<file path="src/rtl/change_dispense_ctrl.sv">
// change_dispense_ctrl
// Pays out change from two coin hoppers (high and low value), one coin at a
// time. Coins are picked greedily (high first). After each eject pulse the
// controller waits for the exit sensor before choosing the next coin. It
// tracks hopper inventory, reports the unpaid remainder, and latches a jam
// flag if the sensor does not acknowledge in time.
//
// Ports:
//   clk, rst             clock; asynchronous active-high reset
//   req_valid/req_amount change request handshake (amount in units)
//   req_ready            high only while idle
//   coin_seen            exit-sensor pulse, one per coin
//   refill               operator refill / jam clear (IDLE or JAM only)
//   eject_hi/eject_lo    one-cycle release pulses
//   busy, done           request in progress / one-cycle completion pulse
//   shortfall            unpaid units, updated at each done
//   jam                  sticky jam flag
//   hi_cnt/lo_cnt        hopper inventories
//
// state    | meaning
// ---------+-----------------------------------------------------------
// IDLE     | waiting for a request; refill reloads hoppers
// SELECT   | choose next coin, or finish with the remainder as shortfall
// EJECT    | one-cycle eject pulse on the chosen hopper
// WAIT_ACK | wait for coin_seen; timeout declares a jam
// DONE     | one-cycle done pulse
// JAM      | stuck until refill
module change_dispense_ctrl #(
  parameter int COIN_HI = 10,
  parameter int COIN_LO = 5,
  parameter int HI_INIT = 8,
  parameter int LO_INIT = 8,
  parameter int TIMEOUT = 15
) (
  input  logic       clk,
  input  logic       rst,
  input  logic       req_valid,
  input  logic [5:0] req_amount,
  output logic       req_ready,
  input  logic       coin_seen,
  input  logic       refill,
  output logic       eject_hi,
  output logic       eject_lo,
  output logic       busy,
  output logic       done,
  output logic [5:0] shortfall,
  output logic       jam,
  output logic [3:0] hi_cnt,
  output logic [3:0] lo_cnt
);

  localparam logic [5:0] HI_VAL = 6'(COIN_HI);
  localparam logic [5:0] LO_VAL = 6'(COIN_LO);
  localparam logic [3:0] HI_RST = 4'(HI_INIT);
  localparam logic [3:0] LO_RST = 4'(LO_INIT);
  localparam logic [7:0] TO_VAL = 8'(TIMEOUT);

  typedef enum logic [2:0] {
    IDLE,
    SELECT,
    EJECT,
    WAIT_ACK,
    DONE,
    JAM
  } state_t;

  state_t     state;
  logic [5:0] remaining;
  logic       coin_is_hi;
  logic [7:0] timer;

  // Direct decodes of the state register, so they change only on clock edges.
  assign req_ready = (state == IDLE);
  assign busy      = (state != IDLE);

  always_ff @(posedge clk or posedge rst) begin
    if (rst) begin
      state      <= IDLE;
      remaining  <= '0;
      coin_is_hi <= 1'b0;
      timer      <= '0;
      eject_hi   <= 1'b0;
      eject_lo   <= 1'b0;
      done       <= 1'b0;
      shortfall  <= '0;
      jam        <= 1'b0;
      hi_cnt     <= HI_RST;
      lo_cnt     <= LO_RST;
    end else begin
      eject_hi <= 1'b0;
      eject_lo <= 1'b0;
      done     <= 1'b0;
      case (state)
        IDLE: begin
          // Refill wins over a simultaneous request; the request is simply
          // not taken this cycle.
          if (refill) begin
            hi_cnt <= HI_RST;
            lo_cnt <= LO_RST;
            jam    <= 1'b0;
          end else if (req_valid) begin
            remaining <= req_amount;
            state     <= SELECT;
          end
        end
        SELECT: begin
          // Eject pulses are registered here so they appear during EJECT.
          if (remaining >= HI_VAL && hi_cnt != 4'd0) begin
            coin_is_hi <= 1'b1;
            eject_hi   <= 1'b1;
            state      <= EJECT;
          end else if (remaining >= LO_VAL && lo_cnt != 4'd0) begin
            coin_is_hi <= 1'b0;
            eject_lo   <= 1'b1;
            state      <= EJECT;
          end else begin
            shortfall <= remaining;
            done      <= 1'b1;
            state     <= DONE;
          end
        end
        EJECT: begin
          timer <= '0;
          state <= WAIT_ACK;
        end
        WAIT_ACK: begin
          // An acknowledge in the final timeout cycle still counts.
          if (coin_seen) begin
            if (coin_is_hi) begin
              remaining <= remaining - HI_VAL;
              hi_cnt    <= hi_cnt - 4'd1;
            end else begin
              remaining <= remaining - LO_VAL;
              lo_cnt    <= lo_cnt - 4'd1;
            end
            state <= SELECT;
          end else if (timer == TO_VAL) begin
            jam       <= 1'b1;
            shortfall <= remaining;
            done      <= 1'b1;
            state     <= DONE;
          end else begin
            timer <= timer + 8'd1;
          end
        end
        DONE: begin
          state <= jam ? JAM : IDLE;
        end
        JAM: begin
          if (refill) begin
            hi_cnt <= HI_RST;
            lo_cnt <= LO_RST;
            jam    <= 1'b0;
            state  <= IDLE;
          end
        end
        default: state <= IDLE;
      endcase
    end
  end

endmodule

</file>
<file path="config.mk">
export PLATFORM = ihp-sg13g2
export DESIGN_NAME = change_dispense_ctrl
export DESIGN_NICKNAME = d
export VERILOG_FILES = /design/src/rtl/change_dispense_ctrl.sv
export SDC_FILE = /design/constraint.sdc
export NUM_CORES = 1
export LEC_CHECK = 0
export BUFFER_PORTS_ARGS = -buffer_cell sg13g2_buf_4
export CAP_MARGIN = 20
export CORE_UTILIZATION = 31
export CTS_BUF_LIST = sg13g2_buf_4
export CTS_CLUSTER_DIAMETER = 80
export DETAILED_ROUTE_END_ITERATION = 12
export PLACE_DENSITY = 0.59
export SYNTH_ARGS = -nofsm -noshare
export SYNTH_HDL_FRONTEND = slang
export SYNTH_SLANG_ARGS = --single-unit
</file>
<file path="constraint.sdc">
create_clock -name clk -period 1.2 [get_ports clk]
set_input_delay 0.18 -clock clk [delete_from_list [all_inputs] [get_ports clk]]
set_output_delay 0.18 -clock clk [all_outputs]
set_load 0.01 [all_outputs]
</file>
==> results.json <==
{
  "clockBufferDepth": 2,
  "grt_pass1_wl_um": 11000,
  "holdCritStartpoint": "req_amount[3]",
  "slew_viol_final": 0,
  "cp_max_fo": 7,
  "drive_above_1_share_pct": 19.4,
  "diodes": 0,
  "ys_types": 27,
  "clock_skew_ns": 0.00565,
  "grtUsageTotal_pct": 4.97,
  "path_clk_slew_ns": 0.04,
  "cts_tree": "built",
  "crit_buf_inv": 2,
  "reg2reg_depth": 7,
  "htreeDepth": 3,
  "drc": 0,
  "numCtsBuffers": 9,
  "cp.required_ns": 1.30,
  "portBuffers": 30,
  "critPathSlowestCell": "dfrbpq_2",
  "drv_fanout": 0,
  "worst_path_dominant_cell_family": "simple AND/OR/NAND/NOR gates",
  "viasPerCell": 6.00,
  "path_common_cell": "buf_1",
  "synth-seq-cells": 36,
  "seq_power_share_pct": 51.1,
  "r2r_setup_slack_ns": 0.11,
  "grt_pass1_vias": 1830,
  "min_period_over_period_pct": 90.4,
  "hpwlAfterDp_um": 5250,
  "tap_cells": 0,
  "rows": 27,
  "hold_depth": 3,
  "syn_area_per_cell_um2": 16.4,
  "switching_share_pct": 29.8,
  "p_comb_share_pct": 36.9,
  "max-slew-margin-rel_pct": 90.5,
  "drt_first_iter_violations": 95,
  "fin_cells": 294,
  "root_buffer": "buf_4",
  "ir_drop_mv": 9.85,
  "fmax_mhz": 921,
  "mostFrequentLayoutCell": "buf_4",
  "grt-ovfl-total": 0,
  "final_hold_viol_count": 0,
  "ys_warn_count": 1,
  "whs_ns": 0.178,
  "clkPwrFrac_pct": 12.0,
  "grtUsagemetal2_pct": 12.5,
  "finalInstanceArea_um2": 4400,
  "syn_inst": 216,
  "r2r_start": "state[1]",
  "synth_area_um2": 3540,
  "rsz0062_at_grt": "false",
  "final_cell_mix": "buf_4, buf_1, dfrbpq_1",
  "grt_max_degree": 9,
  "use_metal4_pct": 0.138,
  "max_stage_delay_ns": 0.21,
  "drt_wl_total_um": 6760,
  "wire_per_inst_um": 23.0,
  "path_class": "reg -> reg",
  "fin_util_pct": 40.5,
  "syn_to_final_growth_pct": 24.3,
  "outcome": "finished, final reports clean",
  "antenna_found_initial": 0,
  "start_util_pct": 32.5,
  "post-route-min-period_ns": 1.09,
  "detail-route-antenna-nets": 0,
  "drv_cap": 0,
  "final_nets": 303,
  "die_area_um2": 20100,
  "path_cells": "buf_1 > nor2_1 > a22oi_1 > buf_1 > or2_1 > a21oi_1 > nand3_1",
  "core_um2": 10900,
  "hold_class": "in -> reg",
  "p_int_mw": 3.35,
  "whs_endpoint": "remaining[3]",
  "die_h_um": 142,
  "critPathLaunchType": "flop",
  "placed_cells": 275,
  "gp_congestion": 0.462,
  "metal3_usage_pct": 7.79,
  "leakagePower_nw": 424,
  "cts_num_sinks": 36,
  "fill_cells": 702,
  "vias": 1763,
  "p_switching_mw": 1.42,
  "tightest_slew_ns": 0.239,
  "io_pins": 31,
  "finalSetupViolCount": 0,
  "clk_latency_ns": 0.23,
  "worst_ep_arrival_time_ns": 1.19,
  "cp-end-kind": "flop",
  "placed_area_um2": 4160,
  "p_per_area_nw_per_um2": 1080,
  "ys_seq_area_share_pct": 49.8,
  "reg2reg_to": "remaining[5]",
  "syn_nets": 227,
  "setup_tns_ns": 0,
  "die_w_um": 142,
  "drtPass1Iterations": 4,
  "grt_busiest_layer": "Metal2"
}
-- how the worst max path moves through the flow --
stage	from	cells after the start	to
detailed placement	state[0]	7	remaining[0]
global route	timer[1]	6	timer[7]
floorplan	state[2]	7	shortfall[0]
CTS	state[0]	7	remaining[0]
global placement	state[1]	6	hi_cnt[1]
finish	state[1]	7	remaining[5]
-- through the flow --
| stage | total power, mW | setup WS (ns) |
|---|---|---|
| after floorplan | 3.53 | 0.130 |
| after global placement | 4.16 | 0.0646 |
| after detailed placement | 4.16 | 0.0569 |
| after CTS | 4.75 | 0.0360 |
| after global routing | 5.11 | 0.00820 |
| final | 4.77 | 0.115 |
-- power by group through the flow --
| stage | registers [mW] | clock network (mW) | logic (mW) |
|---|---|---|---|
| 3_3_place_gp | 2.45 | 0 | 1.71 |
| 4_1_cts | 2.43 | 0.594 | 1.72 |
| 2_1_floorplan | 2.42 | 0 | 1.11 |
| 6_report | 2.44 | 0.572 | 1.76 |
| 3_5_place_dp | 2.45 | 0 | 1.71 |
| 5_1_grt | 2.48 | 0.652 | 1.98 |
-- sequential cells by signal, indices dropped and copies added (netlist names), 3 cells and up --
signal	flops
hi_cnt	4
lo_cnt	4
state	3
shortfall	6
remaining	6
timer	8
-- layout make-up --
class	instances	area (µm²)	area share, %
Clock inverter	4	21.8	0.495
Clock buffer	9	131	2.97
Sequential cell	36	1770	40.2
Inverter	14	76.2	1.73
Timing Repair Buffer	72	787	17.9
Multi-Input combinational cell	159	1610	36.7
-- routing by layer --
| metal | vias up | wire length, µm |
|---|---|---|
| Metal1 | 936 | - |
| Metal2 | 804 | 3610 |
| Metal3 | 23 | 2980 |
| Metal4 | 0 | 167 |
| Metal5 | - | 0 |
-- kinds of logic (layout without fill, tap and decap cells) --
group	Yosys count	count (layout)	share of synthesized area (%)
AOI/OAI and AO/OA	57	57	15.7
and+or+nand+nor	86	86	21.4
buffers and inverters	21	99	5.18
muxes	13	13	6.66
DFF	36	36	49.8
xor gates and xnor gates	3	3	1.23
-- worst register-to-register path: stages, from the launching register on --
cell      delay, ns
dfrbpq_2       0.21
buf_1          0.10
nor2_1         0.09
a22oi_1        0.14
buf_1          0.11
or2_1          0.14
a21oi_1        0.09
nand3_1        0.08
-- repair_timing --
| action | in CTS | in global routing |
|---|---|---|
| hold endpoints to repair | 0 | 0 |
| setup buffers | 0 | 6 |
| endpoints found under the setup margin | 0 | 20 |
| gates resized for setup | 0 | 8 |
| hold buffers | 0 | 0 |
-- Yosys cell counts --
library cell | instances | area (µm²)
dfrbpq_1 | 36 | 1760
o21ai_1 | 27 | 245
nor2_1 | 24 | 174
a21oi_1 | 15 | 136
inv_1 | 14 | 76.2
mux2_1 | 13 | 236
nand2_1 | 12 | 87.1
nand2b_1 | 11 | 99.8
a22oi_1 | 9 | 97.6
nor3_1 | 8 | 72.6
and2_1 | 6 | 54.4
nor2b_1 | 6 | 54.4
a21o_1 | 5 | 63.5
nand3_1 | 5 | 45.4
buf_1 | 3 | 21.8
buf_8 | 3 | 70.8
nor4_1 | 3 | 32.7
xor2_1 | 3 | 43.5
nand4_1 | 2 | 21.8
nor3_2 | 2 | 32.7
or2_1 | 2 | 18.1
or3_1 | 2 | 25.4
a21oi_2 | 1 | 14.5
and4_1 | 1 | 14.5
buf_4 | 1 | 14.5
nand3b_1 | 1 | 12.7
nor2_2 | 1 | 10.9
(Power assumes the default switching activity.)
